===== config.mk =====
export PLATFORM = ihp-sg13g2
export DESIGN_NAME = audio_mix_nch
export DESIGN_NICKNAME = d
export VERILOG_FILES = /design/src/rtl/audio_pkg.sv /design/src/rtl/audio_vol_scale.sv /design/src/rtl/audio_mix_nch.sv
export SDC_FILE = /design/constraint.sdc
export NUM_CORES = 1
export LEC_CHECK = 0
export BUFFER_PORTS_ARGS = -buffer_cell sg13g2_buf_2
export CORE_ASPECT_RATIO = 1.75
export CORE_MARGIN = 20
export CORE_UTILIZATION = 49
export CTS_CLUSTER_DIAMETER = 50
export DETAILED_ROUTE_END_ITERATION = 16
export GPL_ROUTABILITY_DRIVEN = 0
export PLACE_DENSITY = 0.69
export SLEW_MARGIN = 5
export SYNTH_ARGS = -nofsm -noshare
export SYNTH_HDL_FRONTEND = slang
export SYNTH_HIERARCHICAL = 1
export SYNTH_SLANG_ARGS = --single-unit

===== constraint.sdc =====
create_clock -name clk -period 7.4 [get_ports clk]
set_input_delay 1.48 -clock clk [delete_from_list [all_inputs] [get_ports clk]]
set_output_delay 1.48 -clock clk [all_outputs]
set_load 0.1 [all_outputs]

===== src/rtl/audio_pkg.sv =====
// Shared types, width helpers and saturation for the N-channel audio mixer.
package audio_pkg;

  typedef enum logic [1:0] {
    IDLE,
    ACCUM,
    SCALE,
    WRITE
  } mix_state_t;

  // A signed sample times an unsigned volume needs one extra bit so the
  // zero-extended volume can be treated as a signed operand.
  function automatic int prod_width(input int sample_bits, input int volume_bits);
    return sample_bits + volume_bits + 1;
  endfunction

  // Accumulator headroom: log2(channels) for the sum plus two guard bits,
  // enough that summing every scaled channel can never wrap.
  function automatic int acc_width(input int sample_bits, input int num_ch);
    return sample_bits + $clog2(num_ch) + 2;
  endfunction

  localparam int DEF_NUM_CH      = 4;
  localparam int DEF_SAMPLE_BITS = 16;
  localparam int DEF_VOLUME_BITS = 8;
  localparam int DEF_PROD_W      = prod_width(DEF_SAMPLE_BITS, DEF_VOLUME_BITS);
  localparam int DEF_ACC_W       = acc_width(DEF_SAMPLE_BITS, DEF_NUM_CH);

  // Clamp a wide signed value into the range of a signed word of 'bits' bits.
  function automatic logic signed [63:0] saturate(input logic signed [63:0] value,
                                                  input int bits);
    logic signed [63:0] max_v;
    logic signed [63:0] min_v;
    max_v = (64'sd1 <<< (bits - 1)) - 64'sd1;
    min_v = -(64'sd1 <<< (bits - 1));
    if (value > max_v) begin
      return max_v;
    end else if (value < min_v) begin
      return min_v;
    end
    return value;
  endfunction

endpackage


===== src/rtl/audio_vol_scale.sv =====
// Signed-by-unsigned gain stage: y = (a * b) >>> B_W, truncating toward -inf.
module audio_vol_scale
  import audio_pkg::*;
#(
  parameter int A_W = 19,
  parameter int B_W = 8
) (
  input  logic signed [A_W-1:0] a,
  input  logic        [B_W-1:0] b,
  output logic signed [A_W-1:0] y
);

  localparam int P_W = prod_width(A_W, B_W);

  logic signed [P_W-1:0] prod;

  // Multiply with the gain zero-extended into a signed operand, then drop the
  // fractional bits; the gain is below unity so the result always fits in A_W.
  always_comb begin
    prod = $signed(a) * $signed({1'b0, b});
    y    = A_W'(prod >>> B_W);
  end

endmodule


===== src/rtl/audio_mix_nch.sv =====
// N-channel mixer: snapshots channels on a tick, sums per-channel scaled
// samples through one shared multiplier, applies master gain, saturates and
// writes one word into the playback ring buffer behind the read index.
module audio_mix_nch
  import audio_pkg::*;
#(
  parameter int NUM_CH      = 4,
  parameter int SAMPLE_BITS = 16,
  parameter int VOLUME_BITS = 8,
  parameter int BUF_LEN     = 256,
  parameter int LAG         = 1
) (
  input  logic                          clk,
  input  logic                          rst,
  input  logic                          sample_tick,
  input  logic                          refresh,
  input  logic [NUM_CH*SAMPLE_BITS-1:0] ch_sample,
  input  logic [NUM_CH*VOLUME_BITS-1:0] ch_volume,
  input  logic [NUM_CH-1:0]             ch_enable,
  input  logic [VOLUME_BITS-1:0]        master_volume,
  input  logic [$clog2(BUF_LEN)-1:0]    rd_index,
  output logic                          wr_en,
  output logic [$clog2(BUF_LEN)-1:0]    wr_addr,
  output logic [SAMPLE_BITS-1:0]        wr_data,
  output logic                          busy,
  output logic                          clip,
  output logic                          overrun
);

  localparam int AW    = $clog2(BUF_LEN);
  localparam int ACC_W = acc_width(SAMPLE_BITS, NUM_CH);
  localparam int CW    = (NUM_CH > 1) ? $clog2(NUM_CH) : 1;

  localparam logic [AW-1:0] LAG_A   = AW'(LAG);
  localparam logic [CW-1:0] LAST_CH = CW'(NUM_CH - 1);

  mix_state_t state;
  mix_state_t state_next;

  logic signed [SAMPLE_BITS-1:0] samp_q [NUM_CH];
  logic        [VOLUME_BITS-1:0] vol_q  [NUM_CH];
  logic        [NUM_CH-1:0]      en_q;
  logic        [VOLUME_BITS-1:0] master_q;
  logic        [AW-1:0]          addr_q;
  logic        [CW-1:0]          ch_idx;
  logic signed [ACC_W-1:0]       acc;

  logic signed [ACC_W-1:0]       mul_a;
  logic        [VOLUME_BITS-1:0] mul_b;
  logic signed [ACC_W-1:0]       mul_y;
  logic signed [63:0]            scale_ext;
  logic signed [63:0]            sat_val;
  logic                          tick_ok;

  assign tick_ok = sample_tick && refresh && (state == IDLE);

  assign busy    = (state != IDLE);
  assign wr_en   = (state == WRITE) && !rst;
  assign overrun = sample_tick && refresh && busy && !rst;

  // Next-state logic: walk every channel once, then scale, then write.
  always_comb begin
    state_next = state;
    case (state)
      IDLE:    if (tick_ok) state_next = ACCUM;
      ACCUM:   if (ch_idx == LAST_CH) state_next = SCALE;
      SCALE:   state_next = WRITE;
      WRITE:   state_next = IDLE;
      default: state_next = IDLE;
    endcase
  end

  // Share the single multiplier: channel sample/volume while accumulating,
  // accumulator/master gain during the scale step.
  always_comb begin
    mul_a = ACC_W'(samp_q[ch_idx]);
    mul_b = vol_q[ch_idx];
    if (state == SCALE) begin
      mul_a = acc;
      mul_b = master_q;
    end
    scale_ext = 64'(mul_y);
    sat_val   = saturate(scale_ext, SAMPLE_BITS);
  end

  audio_vol_scale #(
    .A_W (ACC_W),
    .B_W (VOLUME_BITS)
  ) u_scale (
    .a (mul_a),
    .b (mul_b),
    .y (mul_y)
  );

  // State, snapshot, accumulator and output registers; reset wins over all.
  always_ff @(posedge clk) begin
    if (rst) begin
      state    <= IDLE;
      en_q     <= '0;
      master_q <= '0;
      addr_q   <= '0;
      ch_idx   <= '0;
      acc      <= '0;
      wr_addr  <= '0;
      wr_data  <= '0;
      clip     <= 1'b0;
      for (int i = 0; i < NUM_CH; i++) begin
        samp_q[i] <= '0;
        vol_q[i]  <= '0;
      end
    end else begin
      state <= state_next;
      if (tick_ok) begin
        for (int i = 0; i < NUM_CH; i++) begin
          samp_q[i] <= ch_sample[i*SAMPLE_BITS +: SAMPLE_BITS];
          vol_q[i]  <= ch_volume[i*VOLUME_BITS +: VOLUME_BITS];
        end
        en_q     <= ch_enable;
        master_q <= master_volume;
        addr_q   <= rd_index - LAG_A;
        ch_idx   <= '0;
        acc      <= '0;
      end
      if (state == ACCUM) begin
        if (en_q[ch_idx]) begin
          acc <= acc + mul_y;
        end
        ch_idx <= ch_idx + 1'b1;
      end
      if (state == SCALE) begin
        wr_data <= SAMPLE_BITS'(sat_val);
        clip    <= (sat_val != scale_ext);
        wr_addr <= addr_q;
      end
    end
  end

endmodule


==> results of run 1 <==
[per-layer routing]
metal | track usage (%) | vias up
Metal4 | 1.337 | 4
Metal1 | - | 8325
Metal5 | 0 | -
Metal2 | 29.89 | 7251
Metal3 | 13.01 | 690
[tightest hold or removal path, cell delays in order, from the launching register on]
cell and delay, ns:
dfrbpq_1 0.17, nand2_1 0.03, a21oi_1 0.05
[area by class of cell]
class,instances,area [um^2]
multi-input cells,1850,18700
repair buffers,318,2575
tie cells,167,1212
clock inverters,7,38.10
inverters,69,377.4
fillers,3320,24920
flip-flops and latches,167,8181
clock buffers,49,2223
[final timing paths]
| path | slack (ns) | start | to |
|---|---|---|---|
| setup / recovery | 1.11 | state[0]$_SDFFE_PP0P_ | acc[15]$_SDFF_PP0_ |
| hold / removal | 0.29 | addr_q[6]$_SDFFE_PP0P_ | wr_addr[6]$_SDFFE_PP0P_ |
| setup reg to reg | 1.11 | state[0]$_SDFFE_PP0P_ | acc[15]$_SDFF_PP0_ |
| hold reg to reg | 0.29 | addr_q[6]$_SDFFE_PP0P_ | wr_addr[6]$_SDFFE_PP0P_ |
[Yosys cell counts, drive strengths merged]
master,count,area (um^2)
a22oi,43,466.5
xnor2,195,2830
nand2,507,3694
a221oi,31,450.0
or4,5,72.58
nand3b,17,215.9
nand3,35,317.5
a21o,41,524.4
and3,12,152.4
nor2b,23,208.7
nand2b,48,435.5
mux2,23,417.3
buf,187,1680
nand4,24,261.3
nor4,12,152.4
or3,7,88.91
mux4,25,952.6
nor3,43,411.9
inv,69,377.4
xor2,65,943.5
or2,51,462.7
and2,57,517.1
and4,2,29.03
dfrbpq,167,8181
a21oi,242,2223
nor2,131,954.4
tiehi,1,7.258
o21ai,211,1914
[cell families after synthesis]
| logic type | after synthesis | synth area share (%) |
|---|---|---|
| AND/OR/NAND/NOR | 974 | 27.55 |
| XOR/XNOR | 260 | 13.04 |
| buffers and inverters | 256 | 7.109 |
| other | 1 | 0.02508 |
| multiplexers | 48 | 4.733 |
| AO/OA/AOI/OAI | 568 | 19.27 |
| flip-flops | 167 | 28.27 |
[stage by stage]
stage	setup WS (ns)	area, um^2
after detailed placement	1.170	31040
final	1.112	33300
after CTS	1.122	33300
after floorplan	2.022	30150
after global routing	0.4997	33300
after global placement	1.298	31040
[sequential cells by signal, summed over array words and instances (netlist names), named ones only]
name / count
wr_addr: 8
wr_data: 16
ch_idx: 2
vol_q: 32
samp_q: 64
acc: 20
clip: 1
en_q: 4
master_q: 8
addr_q: 8
state: 2
[power by group]
group	switching [mW]	internal (mW)
Clock	0.353	0.961
Sequential	0.0117	1.26
Combinational	0.173	0.105
==> run_summary.xml, run 1 <==
<?xml version="1.0" encoding="UTF-8"?>
<metrics>
  <group name="run_status">
    <metric name="result_of_the_run" unit="">finished with violations</metric>
    <metric name="failing_checks" unit="">max-fanout violations</metric>
  </group>
  <group name="setup_path">
    <metric name="critical_path_class" unit="">flip-flop to flip-flop</metric>
    <metric name="critPathSlowestCell" unit="">xnor2_1</metric>
    <metric name="critical_path.endpoint_type" unit="">flip-flop</metric>
    <metric name="cp.buffers_inverters" unit="">5</metric>
    <metric name="critPathMaxFanout" unit="">8</metric>
    <metric name="critical-path-max-stage-delay" unit="ns">0.27</metric>
    <metric name="reg2reg_depth" unit="">38</metric>
    <metric name="worst-endpoint-arrival" unit="ns">6.45</metric>
    <metric name="required_time_at_the_endpoint_of_the_critical_path" unit="ns">7.56</metric>
    <metric name="critPathLaunchType" unit="">flip-flop</metric>
    <metric name="cp_top_family" unit="">simple AND/OR/NAND/NOR gates</metric>
    <metric name="worstSetupPathDepth" unit="">38</metric>
  </group>
  <group name="timing">
    <metric name="worst_pin_slew" unit="ns">0.6069</metric>
    <metric name="clock-skew-final" unit="ns">0.01018</metric>
    <metric name="final_min_period_over_clock_period" unit="%">84.98</metric>
    <metric name="final_period_minus_worst_setup_slack" unit="ns">6.288</metric>
    <metric name="max_clock_freq" unit="MHz">159.0</metric>
    <metric name="finalHoldWorstSlack" unit="ns">0.2893</metric>
    <metric name="tns" unit="ns">0</metric>
    <metric name="final_hold_violating_endpoints" unit="">0</metric>
    <metric name="drv_slew" unit="">0</metric>
    <metric name="setup_violations" unit="">0</metric>
    <metric name="fanout_violations" unit="">1</metric>
    <metric name="timing.slew.headroom" unit="%">75.80</metric>
    <metric name="grt_setup_unrepaired" unit="">no</metric>
  </group>
  <group name="route">
    <metric name="detail_route.iter0.violations" unit="">1167</metric>
    <metric name="top_layer_used" unit="">Metal5</metric>
    <metric name="ant_nets" unit="">0</metric>
    <metric name="first_pass_iters" unit="">5</metric>
    <metric name="route.vias.total" unit="">16270</metric>
    <metric name="routedLengthmetal2" unit="um">36260</metric>
    <metric name="avgRoutedWirePerCell" unit="um">24.98</metric>
    <metric name="metal3_wirelength" unit="um">23140</metric>
    <metric name="metal4_wl_post_dr" unit="um">6206</metric>
    <metric name="drt-vias-per-instance" unit="">6.193</metric>
    <metric name="finalWirelength" unit="um">65620</metric>
    <metric name="route.detailed.drc" unit="">0</metric>
  </group>
  <group name="floorplanning">
    <metric name="floorplan.rows" unit="">84</metric>
    <metric name="pin_count" unit="">148</metric>
    <metric name="well_tap_count" unit="">0</metric>
    <metric name="start_util" unit="%">49.71</metric>
    <metric name="die_y" unit="um">361.5</metric>
    <metric name="dieWidth" unit="um">223.7</metric>
    <metric name="die-area" unit="mm^2">0.08088</metric>
    <metric name="placeableCoreArea" unit="mm^2">0.05822</metric>
  </group>
  <group name="clock_network">
    <metric name="clockBufferDepth" unit="">3</metric>
    <metric name="postCtsHoldBufs" unit="">0</metric>
    <metric name="cts_setup_buffers" unit="">0</metric>
    <metric name="clock-root-buffer" unit="">buf_16</metric>
    <metric name="clk_pin_slew" unit="ns">0.02</metric>
    <metric name="clk_latency" unit="ns">0.29</metric>
    <metric name="numClockSinks" unit="">167</metric>
    <metric name="tritoncts_clock_tree" unit="">done</metric>
    <metric name="tritoncts.num_buffers" unit="">49</metric>
    <metric name="post_cts.resized_instances" unit="">0</metric>
    <metric name="ctsHtreeMaxLevel" unit="">5</metric>
  </group>
  <group name="placement">
    <metric name="placed_cells_incl_taps" unit="">2571</metric>
    <metric name="dp_hpwl" unit="um">54620</metric>
    <metric name="io_buffer_count" unit="">147</metric>
  </group>
  <group name="yosys">
    <metric name="post_synth.cell_area_avg" unit="um^2">12.73</metric>
    <metric name="ys_seq_area_share" unit="%">28.27</metric>
    <metric name="synth_area" unit="mm^2">0.02894</metric>
    <metric name="synth_seq_cells" unit="">167</metric>
    <metric name="syn_inst" unit="">2274</metric>
    <metric name="yosys_warnings" unit="">4</metric>
    <metric name="yosysUniqueCellTypes" unit="">38</metric>
  </group>
  <group name="grt">
    <metric name="pin_count_of_the_biggest_net_entering_global_routing" unit="">17</metric>
    <metric name="grt_first_pass_wirelength" unit="um">101200</metric>
    <metric name="grtUsageTotal" unit="%">10.53</metric>
    <metric name="initial_antenna_violation_count" unit="">0</metric>
    <metric name="remaining_overflow_grt" unit="">0</metric>
    <metric name="via_count_of_the_first_global_routing_pass" unit="">15280</metric>
  </group>
  <group name="min_path">
    <metric name="holdPathStages" unit="">2</metric>
    <metric name="hold_class" unit="">flip-flop to flip-flop</metric>
  </group>
  <group name="cells_and_area">
    <metric name="drive_gt1_share" unit="%">8.146</metric>
    <metric name="layout.nets" unit="">2742</metric>
    <metric name="most_common_cell_after_layout_fill_and_taps_aside" unit="">nand2_1</metric>
    <metric name="insertedDiodeCount" unit="">0</metric>
    <metric name="instances_no_fill" unit="">2627</metric>
    <metric name="commonest_cells_after_routing_fill_and_taps_aside" unit="">nand2_1 (503), a21oi_1 (237), o21ai_1 (211)</metric>
    <metric name="area.growth.synth_to_final" unit="%">15.06</metric>
    <metric name="final_core_util" unit="%">57.20</metric>
  </group>
  <group name="flow_run">
    <metric name="cap_viol_max_count" unit="">0</metric>
  </group>
  <group name="pwr">
    <metric name="vdd.ir_drop.worst" unit="V">0.002097</metric>
    <metric name="powerDensity" unit="mW/mm^2">86.11</metric>
    <metric name="p_leak" unit="nW">1708</metric>
    <metric name="power.total" unit="mW">2.868</metric>
  </group>
</metrics>
Note: power is estimated with default switching activity, not from simulation.
==> run 2, diff against run 1 <==
--- a/config.mk
+++ b/config.mk
@@ -12,7 +12,7 @@
 export CTS_CLUSTER_DIAMETER = 50
 export DETAILED_ROUTE_END_ITERATION = 16
 export GPL_ROUTABILITY_DRIVEN = 0
-export PLACE_DENSITY = 0.69
+export PLACE_DENSITY = 0.71
 export SLEW_MARGIN = 5
 export SYNTH_ARGS = -nofsm -noshare
 export SYNTH_HDL_FRONTEND = slang
==> constraint.sdc (replaced) <==
create_clock -name clk -period 5.4 [get_ports clk]
set_input_delay 1.08 -clock clk [delete_from_list [all_inputs] [get_ports clk]]
set_output_delay 1.08 -clock clk [all_outputs]
set_load 0.1 [all_outputs]
==> run 2 against run 1 <==
  * The flow still finishes with violations (max-fanout violations)
  * Non-clock buffer count increased by 144
  * Routed wire length increased by 0.84%
  * Design area increased by 4.8%
  * Hold slack improved by 0.0038 ns
  * Sequential power increased by 38%
  * First-iteration DRC count increased by 4.7%
  * Fmax increased by 19%
  * Combinational power increased by 50%
  * Critical endpoint is now acc[17]$_SDFF_PP0_
==> run_summary.xml, run 2 (same netlist as run 1, synthesis figures left out) <==
<?xml version="1.0" encoding="UTF-8"?>
<metrics>
  <group name="route">
    <metric name="route.vias.total" unit="">17140</metric>
    <metric name="finalWirelength" unit="um">66170</metric>
    <metric name="avgRoutedWirePerCell" unit="um">23.88</metric>
    <metric name="ant_nets" unit="">0</metric>
    <metric name="detail_route.iter0.violations" unit="">1222</metric>
    <metric name="route.detailed.drc" unit="">0</metric>
    <metric name="drt-vias-per-instance" unit="">6.187</metric>
    <metric name="first_pass_iters" unit="">5</metric>
  </group>
  <group name="timing">
    <metric name="final_period_minus_worst_setup_slack" unit="ns">5.289</metric>
    <metric name="worst_pin_slew" unit="ns">0.4126</metric>
    <metric name="clock-skew-final" unit="ns">0.01193</metric>
    <metric name="finalHoldWorstSlack" unit="ns">0.2931</metric>
    <metric name="final_hold_violating_endpoints" unit="">0</metric>
    <metric name="drv_slew" unit="">0</metric>
    <metric name="grt_setup_unrepaired" unit="">yes</metric>
    <metric name="final_min_period_over_clock_period" unit="%">97.95</metric>
    <metric name="setup_violations" unit="">0</metric>
    <metric name="fanout_violations" unit="">1</metric>
    <metric name="max_clock_freq" unit="MHz">189.1</metric>
    <metric name="timing.slew.headroom" unit="%">83.54</metric>
  </group>
  <group name="cells_and_area">
    <metric name="number_of_flip_flops_under_the_largest_register_name" unit="">64</metric>
    <metric name="most_common_cell_after_layout_fill_and_taps_aside" unit="">nand2_1</metric>
    <metric name="fin_area" unit="mm^2">0.03490</metric>
    <metric name="area.growth.synth_to_final" unit="%">20.59</metric>
    <metric name="largest_registers" unit="">samp_q x64, vol_q x32, acc x20</metric>
    <metric name="register_containing_the_most_flip_flops_in_the_final_layout" unit="">samp_q</metric>
    <metric name="layout.nets" unit="">2886</metric>
    <metric name="drive_gt1_share" unit="%">11.26</metric>
    <metric name="commonest_cells_after_routing_fill_and_taps_aside" unit="">nand2_1 (499), buf_1 (256), a21oi_1 (230)</metric>
    <metric name="instances_no_fill" unit="">2771</metric>
    <metric name="insertedDiodeCount" unit="">0</metric>
  </group>
  <group name="clock_network">
    <metric name="tritoncts_clock_tree" unit="">done</metric>
    <metric name="ctsHtreeMaxLevel" unit="">5</metric>
    <metric name="postCtsHoldBufs" unit="">0</metric>
    <metric name="clock-root-buffer" unit="">buf_16</metric>
    <metric name="clockBufferDepth" unit="">3</metric>
    <metric name="numClockSinks" unit="">167</metric>
    <metric name="tritoncts.num_buffers" unit="">49</metric>
    <metric name="clk_pin_slew" unit="ns">0.02</metric>
    <metric name="clk_latency" unit="ns">0.30</metric>
  </group>
  <group name="floorplanning">
    <metric name="dieWidth" unit="um">223.7</metric>
    <metric name="placeableCoreArea" unit="mm^2">0.05822</metric>
    <metric name="pin_count" unit="">148</metric>
    <metric name="start_util" unit="%">49.71</metric>
    <metric name="well_tap_count" unit="">0</metric>
    <metric name="floorplan.rows" unit="">84</metric>
    <metric name="die_y" unit="um">361.5</metric>
    <metric name="die-area" unit="mm^2">0.08088</metric>
  </group>
  <group name="placement">
    <metric name="placed_cells_incl_taps" unit="">2622</metric>
    <metric name="placedInstanceArea" unit="mm^2">0.03156</metric>
    <metric name="dp_hpwl" unit="um">53150</metric>
    <metric name="io_buffer_count" unit="">147</metric>
  </group>
  <group name="run_status">
    <metric name="failing_checks" unit="">max-fanout violations</metric>
    <metric name="result_of_the_run" unit="">finished with violations</metric>
  </group>
  <group name="min_path">
    <metric name="hold_class" unit="">flip-flop to flip-flop</metric>
  </group>
  <group name="setup_path">
    <metric name="critPathLaunchType" unit="">flip-flop</metric>
    <metric name="critical-path-max-stage-delay" unit="ns">0.30</metric>
    <metric name="critPathSlowestCell" unit="">or4_1</metric>
    <metric name="worst-endpoint-arrival" unit="ns">5.46</metric>
    <metric name="critPathMostFrequentCell" unit="">buf_2</metric>
    <metric name="critical_path_class" unit="">flip-flop to flip-flop</metric>
    <metric name="critPathMaxFanout" unit="">8</metric>
    <metric name="required_time_at_the_endpoint_of_the_critical_path" unit="ns">5.57</metric>
    <metric name="critical_path.endpoint_type" unit="">flip-flop</metric>
  </group>
  <group name="pwr">
    <metric name="p_leak" unit="nW">1646</metric>
    <metric name="vdd.ir_drop.worst" unit="V">0.003361</metric>
    <metric name="powerDensity" unit="mW/mm^2">113.5</metric>
    <metric name="power.total" unit="mW">3.960</metric>
  </group>
  <group name="grt">
    <metric name="initial_antenna_violation_count" unit="">0</metric>
    <metric name="grt_first_pass_wirelength" unit="um">101300</metric>
    <metric name="via_count_of_the_first_global_routing_pass" unit="">15650</metric>
    <metric name="pin_count_of_the_biggest_net_entering_global_routing" unit="">17</metric>
    <metric name="remaining_overflow_grt" unit="">0</metric>
    <metric name="grtUsageTotal" unit="%">10.41</metric>
  </group>
  <group name="flow_run">
    <metric name="cap_viol_max_count" unit="">0</metric>
  </group>
</metrics>
## run 2: changes by cell type in the layout (fill, tap and decap cells not counted), moves of 7 or more
cell / previous run / this run
nor3_1: 40 / 33
nor3_2: 3 / 10
buf_1: 171 / 256
buf_8: 0 / 16
buf_2: 147 / 186
mux2_2: 0 / 7
a21oi_1: 237 / 230
mux2_1: 23 / 16
a21oi_2: 5 / 12
## run 2: worst paths after layout
path | start | slack, ns | endpoint | cells past startpoint
min reg2reg | vol_q[2][1]$_SDFFCE_PN0P_ | 0.29 | vol_q[2][1]$_SDFFCE_PN0P_ | 2
max | flip-flop | 0.11 | acc[17]$_SDFF_PP0_ | 45
max reg2reg | flip-flop | 0.11 | acc[17]$_SDFF_PP0_ | 45
min | vol_q[2][1]$_SDFFCE_PN0P_ | 0.29 | vol_q[2][1]$_SDFFCE_PN0P_ | 2
## run 2: area by class of cell
| cell class | instances | area (um^2) |
|---|---|---|
| Clock inverter | 7 | 38.10 |
| Multi-Input combinational cell | 1850 | 18880 |
| Inverter | 69 | 377.4 |
| Sequential cell | 167 | 8188 |
| Clock buffer | 49 | 2223 |
| Timing Repair Buffer | 462 | 3981 |
| Tie cell | 167 | 1212 |
| Fill cell | 3219 | 23320 |
## run 2: layer usage
metal	share of wire (%)	wire (um)	track usage [%]
Metal5	0.0045	3	0
Metal4	7.1	4715	0.5123
Metal3	36	23800	13.16
Metal2	57	37650	29.94
## run 2: through the flow
step	utilization [%]	setup TNS, ns	worst slack [ns]
after floorplan	-	0	0.02188
after global placement	54.20	0	0.1747
after detailed placement	54.20	0	0.01666
after CTS	58.17	0	0.03210
after global routing	59.95	-4.919	-0.2620
final	59.95	0	0.1108
## run 2: power by group
part           internal (mW)  switching [mW]  total (mW)
combinational          0.168           0.248       0.417
clock                   1.32           0.478        1.80
sequential              1.73          0.0152        1.75
## run 2: worst max-delay path: cells and delay by family (launching register included)
family,cells,cell delay [ns]
flip-flops,1,0.20
multiplexers,1,0.21
AND/OR/NAND/NOR,13,1.42
XOR/XNOR,5,0.78
AO/OA/AOI/OAI,12,1.21
buffers and inverters,14,1.36
## run 2: timing repair
| item | 4_1_cts | 5_1_grt |
|---|---|---|
| setup buffers | 7 | 86 |
| endpoints found under the setup margin | 7 | 30 |
| gates resized for setup | 0 | 75 |
| pin swaps | 3 | 99 |
